===== src/rtl/rv_mc_ctl_pkg.sv =====
// Shared types and encodings for the multicycle RISC-V controller (rv_mc_ctl):
// state enum, opcode/funct3 patterns, trap cause codes and datapath select values.
package rv_ctl_pkg;

  typedef enum logic [3:0] {
    S_FETCH,
    S_DECODE,
    S_MEM_ADDR,
    S_LW_MEM,
    S_LW_WB,
    S_SW_MEM,
    S_RTYPE_ALU,
    S_ITYPE_ALU,
    S_ALU_WB,
    S_BR_EXEC,
    S_JAL_EXEC,
    S_TRAP
  } state_t;

  localparam logic [6:0] OP_LOAD   = 7'b0000011;
  localparam logic [6:0] OP_STORE  = 7'b0100011;
  localparam logic [6:0] OP_RTYPE  = 7'b0110011;
  localparam logic [6:0] OP_IALU   = 7'b0010011;
  localparam logic [6:0] OP_BRANCH = 7'b1100011;
  localparam logic [6:0] OP_JAL    = 7'b1101111;

  localparam logic [2:0] F3_W   = 3'b010;
  localparam logic [2:0] F3_BEQ = 3'b000;
  localparam logic [2:0] F3_BNE = 3'b001;
  localparam logic [2:0] F3_SR  = 3'b101;

  localparam logic [1:0] TC_NONE    = 2'd0;
  localparam logic [1:0] TC_ILLEGAL = 2'd1;
  localparam logic [1:0] TC_TIMEOUT = 2'd2;

  localparam logic       PC_INC    = 1'b0;
  localparam logic       PC_ALU    = 1'b1;
  localparam logic [1:0] WB_PC     = 2'd0;
  localparam logic [1:0] WB_ALUOUT = 2'd1;
  localparam logic [1:0] WB_MDR    = 2'd2;
  localparam logic [1:0] IMM_I     = 2'd0;
  localparam logic [1:0] IMM_S     = 2'd1;
  localparam logic [1:0] IMM_B     = 2'd2;
  localparam logic [1:0] IMM_J     = 2'd3;
  localparam logic [1:0] ALUA_REG  = 2'd0;
  localparam logic [1:0] ALUA_PCC  = 2'd1;
  localparam logic [1:0] ALUB_REG  = 2'd0;
  localparam logic [1:0] ALUB_IMM  = 2'd1;
  localparam logic [3:0] ALU_ADD   = 4'b0000;
  localparam logic [3:0] ALU_SUB   = 4'b0001;

  // Successor of DECODE; anything not recognised here is an illegal instruction.
  function automatic state_t decode_next(input logic [6:0] op, input logic [2:0] f3);
    if ((op == OP_LOAD || op == OP_STORE) && f3 == F3_W) return S_MEM_ADDR;
    if (op == OP_RTYPE)                                  return S_RTYPE_ALU;
    if (op == OP_IALU)                                   return S_ITYPE_ALU;
    if (op == OP_BRANCH && (f3 == F3_BEQ || f3 == F3_BNE)) return S_BR_EXEC;
    if (op == OP_JAL)                                    return S_JAL_EXEC;
    return S_TRAP;
  endfunction

  function automatic logic is_mem_state(input state_t s);
    return (s == S_FETCH) || (s == S_LW_MEM) || (s == S_SW_MEM);
  endfunction

endpackage


===== src/rtl/rv_mc_ctl_if.sv =====
// Control-plane bundle between rv_mc_ctl (master) and the IR/datapath/memory side (slave).
interface rv_mc_ctl_if;
  logic [31:0] instr;
  logic        zero;
  logic        mem_ack;
  logic        mem_req;
  logic        memrw;
  logic        pcsourse;
  logic        pcwrite;
  logic        pccen;
  logic        irwrite;
  logic        mdrwrite;
  logic        regwen;
  logic [1:0]  wbsel;
  logic [1:0]  immsel;
  logic [1:0]  asel;
  logic [1:0]  bsel;
  logic [3:0]  alusel;
  logic        trap;
  logic [1:0]  trap_cause;

  modport master (
    input  instr, zero, mem_ack,
    output mem_req, memrw, pcsourse, pcwrite, pccen, irwrite, mdrwrite, regwen,
           wbsel, immsel, asel, bsel, alusel, trap, trap_cause
  );

  modport slave (
    output instr, zero, mem_ack,
    input  mem_req, memrw, pcsourse, pcwrite, pccen, irwrite, mdrwrite, regwen,
           wbsel, immsel, asel, bsel, alusel, trap, trap_cause
  );
endinterface


===== src/rtl/rv_mc_ctl_mem_wait.sv =====
// rv_mem_wait: counts unacknowledged memory request cycles and flags a timeout
// when the count reaches MAX_WAIT without an ack (MAX_WAIT = 0 disables it).
module rv_mem_wait #(
  parameter int WAIT_W   = 4,
  parameter int MAX_WAIT = 15
) (
  input  logic clk,
  input  logic rst,
  input  logic req,
  input  logic ack,
  input  logic clr,
  output logic timeout
);

  logic [WAIT_W-1:0] r_cnt;

  always_ff @(posedge clk) begin
    if (rst || clr) begin
      r_cnt <= '0;
    end else if (req && !ack) begin
      r_cnt <= r_cnt + 1'b1;
    end
  end

  // An ack arriving on the limit cycle still completes the access.
  assign timeout = (MAX_WAIT != 0) && req && !ack && (r_cnt == WAIT_W'(MAX_WAIT));

endmodule


===== src/rtl/rv_mc_ctl.sv =====
// rv_mc_ctl: multicycle RISC-V control FSM with memory handshake, wait timeout and
// sticky trap. Define RV_CTL_PERF_EN to add the CNT_W-bit retired-instruction counter.
module rv_mc_ctl
  import rv_ctl_pkg::*;
#(
  parameter int WAIT_W   = 4,
  parameter int MAX_WAIT = 15
`ifdef RV_CTL_PERF_EN
  ,
  parameter int CNT_W    = 32
`endif
) (
  input  logic clk,
  input  logic rst,
  rv_mc_ctl_if.master bus
`ifdef RV_CTL_PERF_EN
  ,
  output logic [CNT_W-1:0] retired
`endif
);

  state_t      r_state;
  state_t      w_next;
  logic [1:0]  r_cause;
  logic [1:0]  w_cause_nxt;
  logic        w_req;
  logic        w_clr;
  logic        w_timeout;
  logic [6:0]  w_op;
  logic [2:0]  w_f3;
  logic        w_b30;
  logic        w_unused;

  assign w_op     = bus.instr[6:0];
  assign w_f3     = bus.instr[14:12];
  assign w_b30    = bus.instr[30];
  assign w_unused = ^{bus.instr[31], bus.instr[29:15], bus.instr[11:7]};

  assign w_req = is_mem_state(r_state);
  assign w_clr = is_mem_state(w_next) && (w_next != r_state);

  rv_mem_wait #(
    .WAIT_W  (WAIT_W),
    .MAX_WAIT(MAX_WAIT)
  ) u_wait (
    .clk    (clk),
    .rst    (rst),
    .req    (w_req),
    .ack    (bus.mem_ack),
    .clr    (w_clr),
    .timeout(w_timeout)
  );

  always_comb begin
    w_next      = r_state;
    w_cause_nxt = TC_NONE;
    case (r_state)
      S_FETCH: begin
        if (bus.mem_ack)    w_next = S_DECODE;
        else if (w_timeout) begin w_next = S_TRAP; w_cause_nxt = TC_TIMEOUT; end
      end
      S_DECODE: begin
        w_next = decode_next(w_op, w_f3);
        if (w_next == S_TRAP) w_cause_nxt = TC_ILLEGAL;
      end
      S_MEM_ADDR: w_next = (w_op == OP_STORE) ? S_SW_MEM : S_LW_MEM;
      S_LW_MEM: begin
        if (bus.mem_ack)    w_next = S_LW_WB;
        else if (w_timeout) begin w_next = S_TRAP; w_cause_nxt = TC_TIMEOUT; end
      end
      S_SW_MEM: begin
        if (bus.mem_ack)    w_next = S_FETCH;
        else if (w_timeout) begin w_next = S_TRAP; w_cause_nxt = TC_TIMEOUT; end
      end
      S_LW_WB, S_ALU_WB, S_BR_EXEC, S_JAL_EXEC: w_next = S_FETCH;
      S_RTYPE_ALU, S_ITYPE_ALU:                 w_next = S_ALU_WB;
      S_TRAP:                                   w_next = S_TRAP;
      default:                                  w_next = S_FETCH;
    endcase
  end

  always_ff @(posedge clk) begin
    if (rst) begin
      r_state <= S_FETCH;
      r_cause <= TC_NONE;
    end else begin
      r_state <= w_next;
      if (w_next == S_TRAP && r_state != S_TRAP) r_cause <= w_cause_nxt;
    end
  end

  always_comb begin
    bus.mem_req  = w_req;
    bus.memrw    = 1'b0;
    bus.pcsourse = PC_INC;
    bus.pcwrite  = 1'b0;
    bus.pccen    = 1'b0;
    bus.irwrite  = 1'b0;
    bus.mdrwrite = 1'b0;
    bus.regwen   = 1'b0;
    bus.wbsel    = WB_PC;
    bus.immsel   = IMM_B;
    bus.asel     = ALUA_REG;
    bus.bsel     = ALUB_REG;
    bus.alusel   = ALU_ADD;
    case (r_state)
      S_FETCH: begin
        bus.irwrite = bus.mem_ack;
        bus.pcwrite = bus.mem_ack;
        bus.pccen   = bus.mem_ack;
      end
      // Branch target is computed here so BR_EXEC only needs the compare.
      S_DECODE: begin
        bus.asel   = ALUA_PCC;
        bus.bsel   = ALUB_IMM;
        bus.immsel = IMM_B;
      end
      S_MEM_ADDR: begin
        bus.bsel   = ALUB_IMM;
        bus.immsel = (w_op == OP_STORE) ? IMM_S : IMM_I;
      end
      S_LW_MEM: bus.mdrwrite = bus.mem_ack;
      S_LW_WB: begin
        bus.wbsel  = WB_MDR;
        bus.regwen = 1'b1;
      end
      S_SW_MEM:    bus.memrw = 1'b1;
      S_RTYPE_ALU: bus.alusel = {w_f3, w_b30};
      S_ITYPE_ALU: begin
        bus.bsel   = ALUB_IMM;
        bus.immsel = IMM_I;
        bus.alusel = (w_f3 == F3_SR) ? {w_f3, w_b30} : {w_f3, 1'b0};
      end
      S_ALU_WB: begin
        bus.wbsel  = WB_ALUOUT;
        bus.regwen = 1'b1;
      end
      S_BR_EXEC: begin
        bus.alusel   = ALU_SUB;
        bus.pcsourse = PC_ALU;
        bus.pcwrite  = (w_f3 == F3_BEQ) ? bus.zero : !bus.zero;
      end
      S_JAL_EXEC: begin
        bus.asel     = ALUA_PCC;
        bus.bsel     = ALUB_IMM;
        bus.immsel   = IMM_J;
        bus.pcsourse = PC_ALU;
        bus.pcwrite  = 1'b1;
        bus.regwen   = 1'b1;
        bus.wbsel    = WB_PC;
      end
      default: ;
    endcase
  end

  assign bus.trap       = (r_state == S_TRAP);
  assign bus.trap_cause = r_cause;

`ifdef RV_CTL_PERF_EN
  logic [CNT_W-1:0] r_retired;
  logic             w_retire;

  assign w_retire = (r_state == S_LW_WB) || (r_state == S_ALU_WB) ||
                    (r_state == S_BR_EXEC) || (r_state == S_JAL_EXEC) ||
                    ((r_state == S_SW_MEM) && bus.mem_ack);

  always_ff @(posedge clk) begin
    if (rst)           r_retired <= '0;
    else if (w_retire) r_retired <= r_retired + 1'b1;
  end

  assign retired = r_retired;
`endif

endmodule


===== src/flat_wrapper.sv =====
// flat-port wrapper written by rule: the top's interface ports become plain ports
module rv_mc_ctl_flat import rv_ctl_pkg::*;
#(
  parameter int WAIT_W   = 4,
  parameter int MAX_WAIT = 15

)
  (clk, rst, bus_instr, bus_zero, bus_mem_ack, bus_mem_req, bus_memrw, bus_pcsourse, bus_pcwrite, bus_pccen, bus_irwrite, bus_mdrwrite, bus_regwen, bus_wbsel, bus_immsel, bus_asel, bus_bsel, bus_alusel, bus_trap, bus_trap_cause);
  rv_mc_ctl_if bus_i ();
  input  logic clk;
  input  logic rst;
  input wire logic [$bits(bus_i.instr)-1:0] bus_instr;
  input wire logic [$bits(bus_i.zero)-1:0] bus_zero;
  input wire logic [$bits(bus_i.mem_ack)-1:0] bus_mem_ack;
  output wire logic [$bits(bus_i.mem_req)-1:0] bus_mem_req;
  output wire logic [$bits(bus_i.memrw)-1:0] bus_memrw;
  output wire logic [$bits(bus_i.pcsourse)-1:0] bus_pcsourse;
  output wire logic [$bits(bus_i.pcwrite)-1:0] bus_pcwrite;
  output wire logic [$bits(bus_i.pccen)-1:0] bus_pccen;
  output wire logic [$bits(bus_i.irwrite)-1:0] bus_irwrite;
  output wire logic [$bits(bus_i.mdrwrite)-1:0] bus_mdrwrite;
  output wire logic [$bits(bus_i.regwen)-1:0] bus_regwen;
  output wire logic [$bits(bus_i.wbsel)-1:0] bus_wbsel;
  output wire logic [$bits(bus_i.immsel)-1:0] bus_immsel;
  output wire logic [$bits(bus_i.asel)-1:0] bus_asel;
  output wire logic [$bits(bus_i.bsel)-1:0] bus_bsel;
  output wire logic [$bits(bus_i.alusel)-1:0] bus_alusel;
  output wire logic [$bits(bus_i.trap)-1:0] bus_trap;
  output wire logic [$bits(bus_i.trap_cause)-1:0] bus_trap_cause;
  assign bus_i.instr = bus_instr;
  assign bus_i.zero = bus_zero;
  assign bus_i.mem_ack = bus_mem_ack;
  assign bus_mem_req = bus_i.mem_req;
  assign bus_memrw = bus_i.memrw;
  assign bus_pcsourse = bus_i.pcsourse;
  assign bus_pcwrite = bus_i.pcwrite;
  assign bus_pccen = bus_i.pccen;
  assign bus_irwrite = bus_i.irwrite;
  assign bus_mdrwrite = bus_i.mdrwrite;
  assign bus_regwen = bus_i.regwen;
  assign bus_wbsel = bus_i.wbsel;
  assign bus_immsel = bus_i.immsel;
  assign bus_asel = bus_i.asel;
  assign bus_bsel = bus_i.bsel;
  assign bus_alusel = bus_i.alusel;
  assign bus_trap = bus_i.trap;
  assign bus_trap_cause = bus_i.trap_cause;
  rv_mc_ctl #(.WAIT_W(WAIT_W), .MAX_WAIT(MAX_WAIT)) u_core (.clk(clk), .rst(rst), .bus(bus_i));
endmodule

===== config.mk =====
export PLATFORM = asap7
export DESIGN_NAME = rv_mc_ctl_flat
export DESIGN_NICKNAME = d
export VERILOG_FILES = /design/src/rtl/rv_mc_ctl_pkg.sv /design/src/rtl/rv_mc_ctl_if.sv /design/src/rtl/rv_mc_ctl_mem_wait.sv /design/src/rtl/rv_mc_ctl.sv /design/src/flat_wrapper.sv
export SDC_FILE = /design/constraint.sdc
export NUM_CORES = 1
export LEC_CHECK = 0
export ABC_AREA = 1
export BUFFER_PORTS_ARGS = -buffer_cell BUFx2_ASAP7_75t_R
export CORE_MARGIN = 1.5
export CORE_UTILIZATION = 25
export CORNER = TC
export CTS_CLUSTER_DIAMETER = 40
export DETAILED_ROUTE_END_ITERATION = 12
export SLEW_MARGIN = 20
export SYNTH_ARGS = -nofsm -noshare
export SYNTH_HDL_FRONTEND = slang
export SYNTH_HIERARCHICAL = 1
export SYNTH_MINIMUM_KEEP_SIZE = 0
export SYNTH_SLANG_ARGS = --single-unit

===== constraint.sdc =====
# times in ps, capacitances in fF
create_clock -name clk -period 731 [get_ports clk]
set_clock_uncertainty 10 [all_clocks]
set_input_delay 36.55 -clock clk [delete_from_list [all_inputs] [get_ports clk]]
set_output_delay 36.55 -clock clk [all_outputs]
set_load 1 [all_outputs]

===== asap7_excerpts/config.mk =====
# Excerpt of asap7/config.mk
# The design's config.mk overrides what is set with ?=.
export DONT_USE_CELLS          = *x1p*_ASAP7* *xp*_ASAP7*
export DONT_USE_CELLS          += SDF* ICG*
export IO_PLACER_H             ?= M4
export IO_PLACER_V             ?= M5
export MIN_ROUTING_LAYER       ?= M2
export MIN_CLK_ROUTING_LAYER   ?= M4
export MAX_ROUTING_LAYER       ?= M7

===== asap7_excerpts/tech.lef =====
# Excerpt of asap7/lef/asap7_tech_1x_201209.lef
LAYER M2
  TYPE ROUTING ;
  DIRECTION HORIZONTAL ;
  WIDTH 0.018 ;
  PITCH 0.045 0.036 ;
END M2
LAYER M3
  TYPE ROUTING ;
  DIRECTION VERTICAL ;
  PITCH 0.036 ;
  WIDTH 0.018 ;
END M3
LAYER M4
  TYPE ROUTING ;
  DIRECTION HORIZONTAL ;
  PITCH 0.048 ;
  WIDTH 0.024 ;
END M4
LAYER M5
  TYPE ROUTING ;
  DIRECTION VERTICAL ;
  PITCH 0.048 ;
  WIDTH 0.024 ;
END M5
LAYER M6
  TYPE ROUTING ;
  DIRECTION HORIZONTAL ;
  PITCH 0.064 ;
  WIDTH 0.032 ;
END M6
LAYER M7
  TYPE ROUTING ;
  DIRECTION VERTICAL ;
  PITCH 0.064 ;
  WIDTH 0.032 ;
  TYPE ROUTING ;
  DIRECTION VERTICAL ;
END M7
# Excerpt of asap7/lef/asap7sc7p5t_28_R_1x_220121a.lef
SITE asap7sc7p5t
  CLASS CORE ;
  SIZE 0.054 BY 0.270 ;
END asap7sc7p5t

===== asap7_excerpts/setRC.tcl =====
# Excerpt of asap7/setRC.tcl
# kohm/um and fF/um, for estimates until the routed wires are extracted.
set_layer_rc -layer M2 -resistance 4.62311E-02 -capacitance 1.84542E-01
set_layer_rc -layer M3 -resistance 3.63251E-02 -capacitance 1.53955E-01
set_layer_rc -layer M4 -resistance 2.03083E-02 -capacitance 1.89434E-01
set_layer_rc -layer M5 -resistance 1.93005E-02 -capacitance 1.71593E-01
set_layer_rc -layer M6 -resistance 1.18619E-02 -capacitance 1.76146E-01
set_layer_rc -layer M7 -resistance 1.25311E-02 -capacitance 1.47030E-01
set_wire_rc -signal -resistance 3.23151E-02 -capacitance 1.73323E-01
set_wire_rc -clock -resistance 5.13971E-02 -capacitance 1.44549E-01

===== asap7_excerpts/cells.lib =====
/* An excerpt, not the whole library; the values are those that the flow read. It holds, for a
   selection of cell families, the type with the most total area after synthesis of run 1. Some
   cells of the worst setup path after layout of run 1 are included. Delay tables are given for some
   arcs of that path. All files have the units and conditions of the first. Everything else is left
   out. */
/* asap7/lib/NLDM/asap7sc7p5t_AO_RVT_TT_nldm_211120.lib.gz */
library (asap7sc7p5t_AO_RVT_TT_nldm_211120) {
  delay_model : table_lookup;
  capacitive_load_unit (1,ff);
  leakage_power_unit : "1pW";
  time_unit : "1ps";
  voltage_unit : "1V";
  input_threshold_pct_fall : 50;
  input_threshold_pct_rise : 50;
  nom_temperature : 25;
  nom_voltage : 0.7;
  output_threshold_pct_fall : 50;
  output_threshold_pct_rise : 50;
  slew_lower_threshold_pct_fall : 10;
  slew_lower_threshold_pct_rise : 10;
  slew_upper_threshold_pct_fall : 90;
  slew_upper_threshold_pct_rise : 90;
  operating_conditions (PVT_0P7V_25C) {
    process : 1;
    temperature : 25;
    voltage : 0.7;
  }
  cell (AOI21x1_ASAP7_75t_R) {
    area : 0.11664;
    leakage_power () {
      value : 126.959;
    }
    pin (Y) {
      direction : output;
      function : "(!A1 * !B) + (!A2 * !B)";
      max_capacitance : 23.04;
    }
    pin (A1) {
      direction : input;
      capacitance : 1.11252;
    }
    pin (A2) {
      direction : input;
      capacitance : 0.963289;
    }
    pin (B) {
      direction : input;
      capacitance : 1.13437;
    }
  }
}
/* asap7/lib/NLDM/asap7sc7p5t_INVBUF_RVT_TT_nldm_220122.lib.gz */
library (asap7sc7p5t_INVBUF_RVT_TT_nldm_211120) {
  lu_table_template (delay_template_7x7_x1) {
    variable_1 : input_net_transition;
    variable_2 : total_output_net_capacitance;
  }
  cell (INVx2_ASAP7_75t_R) {
    area : 0.05832;
    pin (Y) {
      direction : output;
      function : "!A";
      max_capacitance : 92.16;
      timing () {
        related_pin : "A";
        timing_sense : negative_unate;
        timing_type : combinational;
        cell_rise (delay_template_7x7_x1) {
          index_1 ("5, 10, 20, 40, 80, 160, 320");
          index_2 ("1.44, 2.88, 5.76, 11.52, 23.04, 46.08, 92.16");
          values ( \
            "6.49347, 9.41474, 15.2047, 26.5584, 49.3146, 94.8683, 185.85", \
            "8.27935, 11.1874, 16.9408, 28.3718, 51.0889, 96.5722, 187.521", \
            "11.0707, 14.8192, 20.7805, 32.1129, 54.7735, 100.292, 191.147", \
            "14.8689, 20.0835, 27.8112, 39.6002, 62.1793, 107.58, 198.812", \
            "20.0249, 27.2426, 38.1003, 53.869, 77.4781, 122.866, 213.88", \
            "27.0267, 36.9854, 52.263, 74.0819, 105.708, 153.744, 243.782", \
            "36.7686, 50.5268, 71.2707, 101.886, 145.512, 209.626, 305.512" \
          );
        }
      }
    }
    pin (A) {
      direction : input;
      capacitance : 1.19281;
    }
  }
}
/* asap7/lib/NLDM/asap7sc7p5t_OA_RVT_TT_nldm_211120.lib.gz */
library (asap7sc7p5t_OA_RVT_TT_nldm_211120) {
  cell (OAI21x1_ASAP7_75t_R) {
    area : 0.11664;
    leakage_power () {
      value : 140.085;
    }
    pin (Y) {
      direction : output;
      function : "(!A1 * !A2) + (!B)";
      max_capacitance : 46.08;
    }
    pin (A1) {
      direction : input;
      capacitance : 1.1124;
    }
    pin (A2) {
      direction : input;
      capacitance : 0.952497;
    }
    pin (B) {
      direction : input;
      capacitance : 1.25069;
    }
  }
}
/* asap7/lib/NLDM/asap7sc7p5t_SEQ_RVT_TT_nldm_220123.lib */
library (asap7sc7p5t_SEQ_RVT_TT_nldm_220123) {
  cell (DFFHQNx1_ASAP7_75t_R) {
    area : 0.2916;
    leakage_power () {
      value : 229.737;
    }
    pin (QN) {
      direction : output;
      function : "IQN";
      max_capacitance : 46.08;
    }
    pin (CLK) {
      direction : input;
      capacitance : 0.474736;
    }
    pin (D) {
      direction : input;
      capacitance : 0.558822;
    }
    ff (IQN,IQNN) {
      clocked_on : "CLK";
      next_state : "!D";
    }
  }
}
/* asap7/lib/NLDM/asap7sc7p5t_SIMPLE_RVT_TT_nldm_211120.lib.gz */
library (asap7sc7p5t_SIMPLE_RVT_TT_nldm_211120) {
  lu_table_template (delay_template_7x7_x1) {
    variable_1 : input_net_transition;
    variable_2 : total_output_net_capacitance;
  }
  cell (NAND2x1_ASAP7_75t_R) {
    area : 0.08748;
    leakage_power () {
      value : 91.2355;
    }
    pin (Y) {
      direction : output;
      function : "(!A) + (!B)";
      max_capacitance : 46.08;
    }
    pin (A) {
      direction : input;
      capacitance : 0.990183;
    }
    pin (B) {
      direction : input;
      capacitance : 0.990331;
    }
  }
  cell (NOR2x1_ASAP7_75t_R) {
    area : 0.08748;
    leakage_power () {
      value : 82.0628;
    }
    pin (Y) {
      direction : output;
      function : "(!A * !B)";
      max_capacitance : 46.08;
    }
    pin (A) {
      direction : input;
      capacitance : 1.00136;
    }
    pin (B) {
      direction : input;
      capacitance : 1.01718;
    }
  }
  cell (NOR2x2_ASAP7_75t_R) {
    area : 0.1458;
    pin (Y) {
      direction : output;
      function : "(!A * !B)";
      max_capacitance : 92.16;
      timing () {
        related_pin : "B";
        timing_sense : negative_unate;
        timing_type : combinational;
        cell_rise (delay_template_7x7_x1) {
          index_1 ("5, 10, 20, 40, 80, 160, 320");
          index_2 ("1.44, 2.88, 5.76, 11.52, 23.04, 46.08, 92.16");
          values ( \
            "8.34589, 11.2507, 17.0118, 28.2723, 50.7796, 95.738, 185.601", \
            "9.89096, 12.8734, 18.6496, 29.9308, 52.5435, 97.4514, 187.264", \
            "12.4282, 16.01, 21.7877, 33.1574, 55.6265, 100.49, 190.381", \
            "15.8227, 20.4957, 27.949, 39.6375, 62.1807, 107.256, 196.874", \
            "20.1114, 26.5314, 36.6688, 52.0416, 75.9927, 120.925, 210.315", \
            "25.5267, 34.1195, 47.5992, 68.4126, 100.217, 147.987, 238.288", \
            "32.1251, 43.3743, 61.5303, 89.5269, 132.023, 196.224, 293.337" \
          );
        }
      }
    }
    pin (A) {
      direction : input;
      capacitance : 1.93079;
    }
    pin (B) {
      direction : input;
      capacitance : 2.05083;
    }
  }
}

# After elaboration in Yosys (flattened, before gate mapping)
# Index checks and enable logic that the tools add are counted.
# op_classes
addsub	1
n_eq_ne	27
muxes	56
reduce_logical	24
# ops
operator	n
two-way mux 4 bit	16
two-way mux 1 bit	31
== test 4 bit, second input constant	7
one-hot mux 4 bit (7 select lines)	1
== test 4 x 3 -> 1 bit, second input constant	5
== test 7 x 6 -> 1 bit, second input constant	2
== test 7 bit, second input constant	2
== test 4 x 2 -> 1 bit, second input constant	3
one-hot mux 4 bit (3 select lines)	1
logical NOT 4 bit	2
one-hot mux 2 bit (2 select lines)	2
== test 7 x 2 -> 1 bit, second input constant	1
== test 7 x 5 -> 1 bit, second input constant	1
logical OR 1 bit	7
logical AND 1 bit	6
one-hot mux 2 bit (3 select lines)	1
OR reduction 2 bit	3
OR reduction 3 bit	2
adder 4 x 1 -> 4 bit, second input constant	1
== test 4 x 1 -> 1 bit, second input constant	1
two-way mux 2 bit	2
!= test 4 bit	1
!= test 4 bit, second input constant	1
OR reduction 4 bit	1
7 further kinds	8
# totals
register_bits	10
out_inout_bits	23
word_cells	111

# Depth between registers and ports, before layout
# Gate-level depths: netlist of run 1.
# logic_depth
ltp_word	31
mapped_depth	17

# Cells and area by module
# The synthesis of run 1 kept the hierarchy.
# by_module_without_submodules
mod	n_inst	cells_per_inst	area_per_inst_um2	seq_area_each_um2
rv_mc_ctl	1	158	16.228	1.750
rv_mem_wait	1	31	3.689	1.166

# Worst setup path after synthesis of run 1
# No wires, ideal clock.
# synth_timing
path_type	register to register
start	reg u_core.r_state[0]
end	reg u_core.u_wait.r_cnt[3]
setup_ps	20.3
arrival_ps	400.4
required_time_ps	700.7
setup_slack_ps	300.4
stages_incl_launch_ff	16
path_buffers	0
cell_sequence	DFFHQNx1 NOR2x1 OAI21x1 NAND2x2 NAND2x2 NOR2x1 INVx1 AND3x1 NAND2x1 NAND3x1 NOR2x1 OAI21x1 NOR2x2 NOR2x1 OAI21x1 NOR2x2
# synth_between
elab_chain_cells	13
# synth_rtl
element	line	source
start: declaration	rv_mc_ctl.sv:22	state_t r_state;
start signal: assignment	rv_mc_ctl.sv:87	r_state <= w_next;
== test 4 x 2 -> 1 bit or logical NOT 4 bit (tied branches)	rv_mc_ctl_pkg.sv:63	return (s == S_FETCH) || (s == S_LW_MEM) || (s == S_SW_MEM);
logical OR 1 bit	rv_mc_ctl_pkg.sv:63	
logical OR 1 bit *	rv_mc_ctl_pkg.sv:63	
named net bus_mem_req	flat_wrapper.sv:15	output wire logic [$bits(bus_i.mem_req)-1:0] bus_mem_req;
logical AND 1 bit * (2 in a row)	rv_mc_ctl_mem_wait.sv:26	assign timeout = (MAX_WAIT != 0) && req && !ack && (r_cnt == WAIT_W'(MAX_WAIT));
named net u_core.w_timeout	rv_mc_ctl.sv:28	logic w_timeout;
two-way mux 4 bit *	rv_mc_ctl.sv:60, rv_mc_ctl.sv:69, rv_mc_ctl.sv:73	
two-way mux 4 bit, on equally long branches	rv_mc_ctl.sv:72, rv_mc_ctl.sv:59, rv_mc_ctl.sv:68	
one-hot mux 4 bit (7 select lines) *	rv_mc_ctl.sv:57	case (r_state)
== test 4 x 2 -> 1 bit or logical NOT 4 bit (tied branches)	rv_mc_ctl_pkg.sv:63	
logical OR 1 bit (2 in a row)	rv_mc_ctl_pkg.sv:63	
logical AND 1 bit *	rv_mc_ctl.sv:40	assign w_clr = is_mem_state(w_next) && (w_next != r_state);
named net u_core.w_clr	rv_mc_ctl.sv:27	logic w_clr;
logical OR 1 bit *	rv_mc_ctl_mem_wait.sv:18	if (rst || clr) begin
end signal: assignment	rv_mc_ctl_mem_wait.sv:21	r_cnt <= r_cnt + 1'b1;
end: declaration	rv_mc_ctl_mem_wait.sv:15	logic [WAIT_W-1:0] r_cnt;
# Mark *: on every way through the listed nets, which the timed path passes. The rest lies on a longest branch.
# A chain may end at the register's enable or synchronous reset.

# Worst setup path in the final report of run 1
# layout_timing
start	reg u_core.r_state[1]
end	reg u_core.u_wait.r_cnt[2]
# layout_between
elab_chain_cells	13
# layout_rtl
element	line
== test 4 x 2 -> 1 bit or logical NOT 4 bit (tied branches)	rv_mc_ctl_pkg.sv:63
logical OR 1 bit	rv_mc_ctl_pkg.sv:63
logical OR 1 bit *	rv_mc_ctl_pkg.sv:63
logical AND 1 bit * (2 in a row)	rv_mc_ctl_mem_wait.sv:26
named net u_core.w_timeout	rv_mc_ctl.sv:28
two-way mux 4 bit *	rv_mc_ctl.sv:60, rv_mc_ctl.sv:69, rv_mc_ctl.sv:73
two-way mux 4 bit, on equally long branches	rv_mc_ctl.sv:72, rv_mc_ctl.sv:59, rv_mc_ctl.sv:68
one-hot mux 4 bit (7 select lines) *	rv_mc_ctl.sv:57
== test 4 x 2 -> 1 bit or logical NOT 4 bit (tied branches)	rv_mc_ctl_pkg.sv:63
logical OR 1 bit (2 in a row)	rv_mc_ctl_pkg.sv:63
logical AND 1 bit *	rv_mc_ctl.sv:40
named net u_core.w_clr	rv_mc_ctl.sv:27
logical OR 1 bit *	rv_mc_ctl_mem_wait.sv:18
# Marks and branches as above.

# The excerpt's cells in the synthesized netlist of run 1
# synth_cell_usage
cell	n	area_um2
DFFHQNx1	10	2.916
NAND2x1	26	2.274
NOR2x1	26	2.274
AOI21x1	15	1.750
OAI21x1	13	1.516
NOR2x2	6	0.875
INVx2	6	0.350
other types (18)	87	7.961
all cells	189	19.916

# Slew, load and delay along the final worst setup path of run 1
# Extracted parasitics: loads include the wires, and delays are computed at the effective capacitance, not at the whole load.
# layout_launch
path_type	register to register
launch_clock_arrival_ps	38.9
# layout_arcs
cell	pins	edges	input_wire_delay_ps	in_slew_ps	fanout	load_fF	cell_delay_ps
DFFHQNx1	CLK to QN	rise to fall	0.0	21.0	4	5.59	75.6
INVx2	A to Y	fall to rise	0.5	53.8	6	5.62	30.6
NOR2x2	B to Y	rise to fall	0.4	37.4	5	5.52	24.5
NAND2x2	A to Y	fall to rise	0.6	38.3	2	3.28	25.6
NAND2x2	A to Y	rise to fall	0.3	27.1	7	10.32	25.2
NAND2x2	A to Y	fall to rise	1.1	41.6	4	5.27	31.3
NOR2x1	A to Y	rise to fall	0.3	35.9	3	2.37	24.5
INVx1	A to Y	fall to rise	0.2	26.7	2	1.73	18.4
AND3x1	C to Y	rise to rise	0.1	22.0	1	1.13	28.4
NAND2x1	A to Y	rise to fall	0.1	16.4	1	1.38	12.1
NAND3x1	B to Y	fall to rise	0.1	21.6	3	2.46	25.3
NOR2x1	A to Y	rise to fall	0.1	34.7	1	1.19	19.2
OAI21x1	A2 to Y	fall to rise	0.2	19.1	1	2.08	19.4
NOR2x2	B to Y	rise to fall	0.1	30.6	1	1.19	13.0
NOR2x1	B to Y	fall to rise	0.1	13.1	4	4.86	26.7
OAI21x1	B to Y	rise to fall	0.9	47.9	1	2.06	23.2
NOR2x2	B to Y	fall to rise	0.1	26.3	1	0.59	11.2
# layout_capture
arrival_ps	478.4
required_time_ps	748.5
setup_slack_ps	270.1

==> impl_metrics.yaml, run 1 <==
sta:
  final_setup_violation_count: 0
  worst_slew_margin_rel_pct: 76.7
  rsz_0062_raised_after_global_routing: "false"
  post-route-worst-setup-slack_ps: 270
  post-route-period-util_pct: 63.1
  report.final.hold_viol_count: 0
  least_margin_pin_slew_ps: 74.5
  fmaxAchievable_mhz: 2170
  fin_hold_ws_ps: 17.3
  layout_min_cycle_time_ps: 461
  final-max-slew-violation-count: 0
  fin_setup_tns_ps: 0
critical_path:
  critical_path.slowest_cell: "DFFHQNx1"
  crit_fanout: 7
  worstSetupPathType: "flop to flop"
  max_stage_delay_ps: 76
  worstPathBufferInverterCount: 2
  start_kind: "flop"
  timing.critical_path.required_ps: 748
  cp_data_arrival_time_ps: 478
  cpLargestDelayFamily: "simple AND/OR/NAND/NOR gates"
  crit_chain: "INVx2 > NOR2x2 > NAND2x2 > NAND2x2 > NAND2x2 > NOR2x1 > INVx1 > AND3x1 > NAND2x1 > NAND3x1 > NOR2x1 > OAI21x1 > NOR2x2 > NOR2x1 > OAI21x1 > NOR2x2"
  setup.worst_path.end_class: "flop"
power_and_ir_drop:
  combinationalPowerShare_pct: 73.8
  power.share.clock_pct: 8.1
  switching_share_pct: 54.0
  power_switching_w: 0.0000830
  power_leakage_nw: 20.6
  p_seq_share_pct: 18.1
  peakVddDrop_mv: 1.38
  p_per_area_nw_per_um2: 6310
  internal_power_w: 0.0000707
clock_tree:
  clk-insertion-delay-late_ps: 39
  clock_tree.buffer_depth: 2
  ctsRootBufferMaster: "BUFx2"
  tritoncts: "done"
  total_cts_buffers: 3
  clock-sinks: 10
  cts.reportedPaths.clkPinSlew_ps: 21
  ctsResizeCount: 0
  number_of_levels_the_h_tree_was_split_into: 1
synth:
  synth_cell_types: 25
  synthTopCellsByCount: "28 x INVx1, 26 x NAND2x1, 26 x NOR2x1, 15 x AOI21x1, 13 x OAI21x1"
  synthCells: 189
  netlist.top_cell.by_area: "DFFHQNx1"
  cell_with_the_most_instances_after_synthesis: "INVx1"
  yosys_warnings: 34
  synth_top_cells_by_area: "DFFHQNx1 15%, NAND2x1 11%, NOR2x1 11%"
  syn_area_per_cell_um2: 0.105
  synth_top_cell_area_share_pct: 14.6
  syn_area_um2: 19.9
  synth-seq-area-share_pct: 14.6
  synth_top_flop_cell: "DFFHQNx1"
  number_of_storage_elements_in_the_synthesis_netlist: 10
  postSynth.asyncResetShare_pct: 0
drt:
  drt-vias-per-instance: 5.03
  drt_first_iter_violations: 28
  ant_nets: 0
  wirelength_m2_um: 177
  route.final.wire_length_um: 401
  drc_errors: 0
  first_pass_iters: 2
  route.detailed.wl_per_inst_um: 1.39
  routed-wl-m3_um: 169
  via_count: 1453
  dr_wl_m4_um: 28
floorplanning:
  floorplan.core_area_um2: 77.0
  placement_rows: 32
  die-height_um: 11.9
  initial_utilization_pct: 25.9
  fp.dieArea_um2: 142
  count_of_pins_on_the_block_boundary: 59
  dieWidth_um: 11.9
finish:
  multi_input_comb_area_um2: 14.7
  finish.net_count: 262
  area_growth_syn_to_layout_pct: 22.3
  final_cell_area_um2: 24.3
  insertedDiodeCount: 0
  fillers: 417
  share_of_layout_cells_above_drive_strength_1_pct: 35.1
  seq_area_um2: 2.92
  number_of_standard_cells_in_the_layout_taps_in_and_fillers_out: 289
global_routing:
  largest_net_degree_at_the_start_of_global_routing: 8
  grt_first_pass_wirelength_um: 655
  grt_pass1_vias: 1474
  global_route.usage.total_pct: 3.58
  globalRoute.totalOverflow: 0
place:
  placedInstanceArea_um2: 23.9
  hpwl_um: 366
  dp_worst_setup_slack_ps: 265
  place_congestion: 0.576
  placed_cells_incl_taps: 284
  port_bufs: 35
hold_path:
  hold_path.class: "primary input to flop"
job:
  drv.max_cap_violation_count: 0
status:
  run_status: "complete, no violations"
==> stage by stage <==
step           total power (W)  utilization (%)
2_1_floorplan         0.000125                -
3_3_place_gp          0.000143             31.1
3_5_place_dp          0.000144             31.1
4_1_cts               0.000156             31.5
5_1_grt               0.000162             31.6
6_report              0.000154             31.6
==> worst reg2reg max path: stages (launching register included) <==
cell,delay [ps]
DFFHQNx1,76
INVx2,31
NOR2x2,25
NAND2x2,26
NAND2x2,25
NAND2x2,32
NOR2x1,25
INVx1,19
AND3x1,28
NAND2x1,12
NAND3x1,25
NOR2x1,19
OAI21x1,20
NOR2x2,13
NOR2x1,27
OAI21x1,24
NOR2x2,11
==> state kept, by name, indices dropped and copies added (netlist names) <==
signal and cells:
u_core/bus.trap_cause 2, u_core/r_state 4, u_core/u_wait/r_cnt 4
==> path summary, 6_finish.rpt <==
path / start / end / slack [ps] / cells after the start
max: u_core/r_state[1]$_SDFF_PP0_ / u_core/u_wait/r_cnt[2]$_SDFFE_PP0P_ / 270 / 16
min: rst / u_core/bus.trap_cause[1]$_SDFFE_PP0P_ / 17 / 3
max reg2reg: u_core/r_state[1]$_SDFF_PP0_ / u_core/u_wait/r_cnt[2]$_SDFFE_PP0P_ / 270 / 16
min reg2reg: u_core/bus.trap_cause[0]$_SDFFE_PP0P_ / u_core/bus.trap_cause[0]$_SDFFE_PP0P_ / 43 / 1
==> logic make-up after synthesis <==
| logic type | Yosys count | share of synthesized area, % |
|---|---|---|
| AO/OA/AOI/OAI | 35 | 20.1 |
| XOR/XNOR | 1 | 0.805 |
| buffers and inverters | 43 | 11.6 |
| flip-flops | 10 | 14.6 |
| other | 1 | 0.220 |
| AND/OR/NAND/NOR | 99 | 52.7 |
==> power by group through the flow <==
stage	clock network, W	logic, W	registers, W
final	0.0000124	0.000114	0.0000278
after global routing	0.0000133	0.000121	0.0000280
after CTS	0.0000127	0.000115	0.0000278
after detailed placement	0	0.000115	0.0000285
after global placement	0	0.000115	0.0000285
after floorplan	0	0.0000974	0.0000272
==> metal layers <==
metal | part of all wire [%] | up-vias | track usage (%)
M5 | 6.7 | 0 | 1.66
M6 | 0 | 0 | 0
M3 | 42 | 50 | 6.39
M2 | 44 | 732 | 8.32
M4 | 7.0 | 18 | 1.15
M7 | 0 | - | 0
M1 | - | 653 | -
==> what timing repair did <==
action                                  in CTS  in global routing
setup buffers                                0                  0
hold buffers                                 0                  1
hold endpoints to repair                     0                  1
endpoints found under the setup margin       0                  0
==> cells in the final DEF, fill, tap and decap left out, drive strengths merged <==
cell / instances
OR3: 2
INV: 38
TIELO: 2
AND3: 7
NOR2: 32
NAND2: 32
DFFHQN: 10
XNOR2: 1
AO21: 3
BUF: 40
AND2: 13
AO221: 1
NAND3: 10
NOR3: 3
AO32: 1
AOI21: 15
OAI21: 13
OA21: 2
==> final cells by class <==
cell class	instances	share of cell area, %
timing repair buffer	36	10.8
tap	64	7.66
tie	2	0.359
inverter	38	7.66
multi-input combinational	135	60.2
sequential	10	12.0
clock buffer	4	1.38
Power figures use the tool's default switching activity.
==> inputs of run 2 (changes only) <==
--- a/config.mk
+++ b/config.mk
@@ -5,7 +5,7 @@
 export SDC_FILE = /design/constraint.sdc
 export NUM_CORES = 1
 export LEC_CHECK = 0
-export ABC_AREA = 1
+export ABC_AREA = 0
 export BUFFER_PORTS_ARGS = -buffer_cell BUFx2_ASAP7_75t_R
 export CORE_MARGIN = 1.5
 export CORE_UTILIZATION = 25
==> constraint.sdc (replaced) <==
# times in ps, capacitances in fF
create_clock -name clk -period 470 [get_ports clk]
set_clock_uncertainty 10 [all_clocks]
set_input_delay 23.5 -clock clk [delete_from_list [all_inputs] [get_ports clk]]
set_output_delay 23.5 -clock clk [all_outputs]
set_load 1 [all_outputs]
==> impl_metrics.yaml, run 2 <==
status:
  run_status: "complete, no violations"
synth:
  syn_area_per_cell_um2: 0.108
  cell_with_the_most_instances_after_synthesis: "AND3x1"
  netlist.top_cell.by_area: "DFFHQNx1"
  synth_cell_types: 35
  synth_top_cell_area_share_pct: 18.5
  synth-seq-area-share_pct: 18.5
  synth_top_cells_by_area: "DFFHQNx1 19%, AND3x1 8.9%, AO21x1 7.8%"
  yosys_warnings: 34
  synthTopCellsByCount: "16 x AND3x1, 14 x AO21x1, 13 x INVx1"
  synth_top_flop_cell: "DFFHQNx1"
  synthCells: 146
  syn_area_um2: 15.7
  number_of_storage_elements_in_the_synthesis_netlist: 10
  postSynth.asyncResetShare_pct: 0
finish:
  number_of_standard_cells_in_the_layout_taps_in_and_fillers_out: 249
  mostFrequentLayoutCells: "39 x BUFx2, 16 x AND3x1, 15 x BUFx3, 14 x AO21x1, 13 x INVx1"
  share_of_layout_cells_above_drive_strength_1_pct: 46.1
  fillers: 323
  multi_input_comb_area_um2: 11.2
  area_growth_syn_to_layout_pct: 32.7
  finish.net_count: 230
  insertedDiodeCount: 0
  seq_area_um2: 2.92
  final_common_cell: "BUFx2"
  layout.core_utilization_pct: 35.0
sta:
  final-max-slew-violation-count: 0
  post-route-period-util_pct: 96.7
  rsz_0062_raised_after_global_routing: "false"
  fin_setup_tns_ps: 0
  final_setup_violation_count: 0
  worst_slew_margin_rel_pct: 77.7
  layout_min_cycle_time_ps: 455
  fmaxAchievable_mhz: 2200
  report.final.hold_viol_count: 0
  post-route-worst-setup-slack_ps: 15.3
  least_margin_pin_slew_ps: 71.3
clock_tree:
  tritoncts: "done"
  ctsResizeCount: 0
  clk-insertion-delay-late_ps: 39
  clock_tree.buffer_depth: 2
  number_of_levels_the_h_tree_was_split_into: 1
  clock-sinks: 10
  ctsRootBufferMaster: "BUFx2"
  total_cts_buffers: 3
  cts.reportedPaths.clkPinSlew_ps: 20
  cts.repair_timing.setup_buffer_count: 0
critical_path:
  critical_path.reg2reg.endpoint: "u_core/u_wait/r_cnt[3]$_SDFFE_PP0P_"
  timing.critical_path.required_ps: 487
  start_kind: "flop"
  worstSetupPathType: "flop to flop"
  crit_fanout: 4
  worst_reg_to_reg_cells: 15
  critical_path_origin: "u_core/r_state[2]$_SDFF_PP0_"
  critPathCapture: "u_core/u_wait/r_cnt[3]$_SDFFE_PP0P_"
  cp_data_arrival_time_ps: 472
  setup.worst_path.end_class: "flop"
  worst-r2r-setup-slack_ps: 15
  worst_r2r_startpoint: "u_core/r_state[2]$_SDFF_PP0_"
drt:
  wirelength_m2_um: 148
  ant_nets: 0
  drc_errors: 0
  first_pass_iters: 3
  dr_wl_m4_um: 23
  via_count: 1460
  routed-wl-m3_um: 193
  drt_first_iter_violations: 36
  route.detailed.wl_per_inst_um: 1.57
  drt-vias-per-instance: 5.86
  route.final.wire_length_um: 391
global_routing:
  global_route.usage.m2_pct: 8.26
  globalRoute.totalOverflow: 0
  global_route.usage.m3_pct: 8.04
  grt_pass1_vias: 1412
  grt_first_pass_wirelength_um: 638
  m4_usage_pct: 1.09
  globalRoute.busiestLayer: "M2"
  largest_net_degree_at_the_start_of_global_routing: 14
  global_route.usage.total_pct: 3.93
hold_path:
  hold_path.class: "primary input to flop"
job:
  drv.max_cap_violation_count: 0
power_and_ir_drop:
  p_per_area_nw_per_um2: 9600
  fin_total_pwr_w: 0.000201
  peakVddDrop_mv: 1.63
  power_leakage_nw: 19.3
place:
  port_bufs: 35
  dp_worst_setup_slack_ps: 11.3
  placed_cells_incl_taps: 244
  place_congestion: 0.492
  hpwl_um: 333
floorplanning:
  floorplan.core_area_um2: 59.6
  count_of_pins_on_the_block_boundary: 59
  die-height_um: 10.9
  fp.dieArea_um2: 120
  placement_rows: 28
  initial_utilization_pct: 26.4
  dieWidth_um: 10.9
run 2: cell families after synthesis:
kind of cell	Yosys count	synth area share (%)
AOI/OAI and AO/OA	38	27.6
xor gates and xnor gates	2	2.04
buffers and inverters	26	10.6
DFF	10	18.5
other	1	0.278
and+or+nand+nor	69	41.0
run 2: how the worst min path moves through the flow:
stage / from / depth (start not counted) / slack [ps] / endpoint
6_report: bus_mem_ack / 3 / 10 / u_core/u_wait/r_cnt[0]$_SDFFE_PP0P_
5_1_grt: bus_mem_ack / 3 / 10 / u_core/u_wait/r_cnt[0]$_SDFFE_PP0P_
4_1_cts: bus_mem_ack / 3 / 9 / u_core/u_wait/r_cnt[0]$_SDFFE_PP0P_
3_5_place_dp: rst / 2 / 45 / u_core/r_state[0]$_SDFF_PP0_
3_3_place_gp: rst / 2 / 44 / u_core/r_state[0]$_SDFF_PP0_
2_1_floorplan: bus_mem_ack / 2 / 25 / u_core/u_wait/r_cnt[0]$_SDFFE_PP0P_
run 2: repair_timing:
item | in CTS | in global routing
hold buffers | 1 | 0
endpoints found under the hold margin | 4 | 0
endpoints found under the setup margin | 0 | 0
run 2: per-layer routing:
layer  vias up  part of all wire, %
M1         616                    -
M5           0                  6.4
M7           -                    0
M4          28                  5.9
M3          72                   49
M6           0                    0
M2         744                   38
run 2: worst max-delay path, cell delays in order (launching register included):
cell,delay (ps)
DFFHQNx1,68
INVx2,15
AND4x1,34
OR3x1,25
INVx2,10
OR5x1,53
NOR2x1,17
INVx1,14
AND3x1,19
OR3x1,28
OA211x2,38
OA31x2,26
OA221x2,40
NOR2x2,16
OAI21x1,15
AOI21x1,14
run 2: final cells by class:
type	instances	area share, %
tie	2	0.419
multi-input combinational	109	53.5
tap	56	7.82
inverter	17	3.84
sequential	10	14.0
timing repair buffer	51	18.9
clock buffer	4	1.61
run 2: per-stage QoR:
stage	hold slack [ps]	area, µm²
after detailed placement	44.5	20.5
after CTS	9.03	20.9
final	10.2	20.9
after global routing	9.68	20.9
after floorplan	24.7	15.8
after global placement	43.9	20.5
run 2: power by group:
group,switching [W],internal [W]
clock network,0.00000870,0.0000104
registers,0.00000516,0.0000343
logic,0.0000690,0.0000729
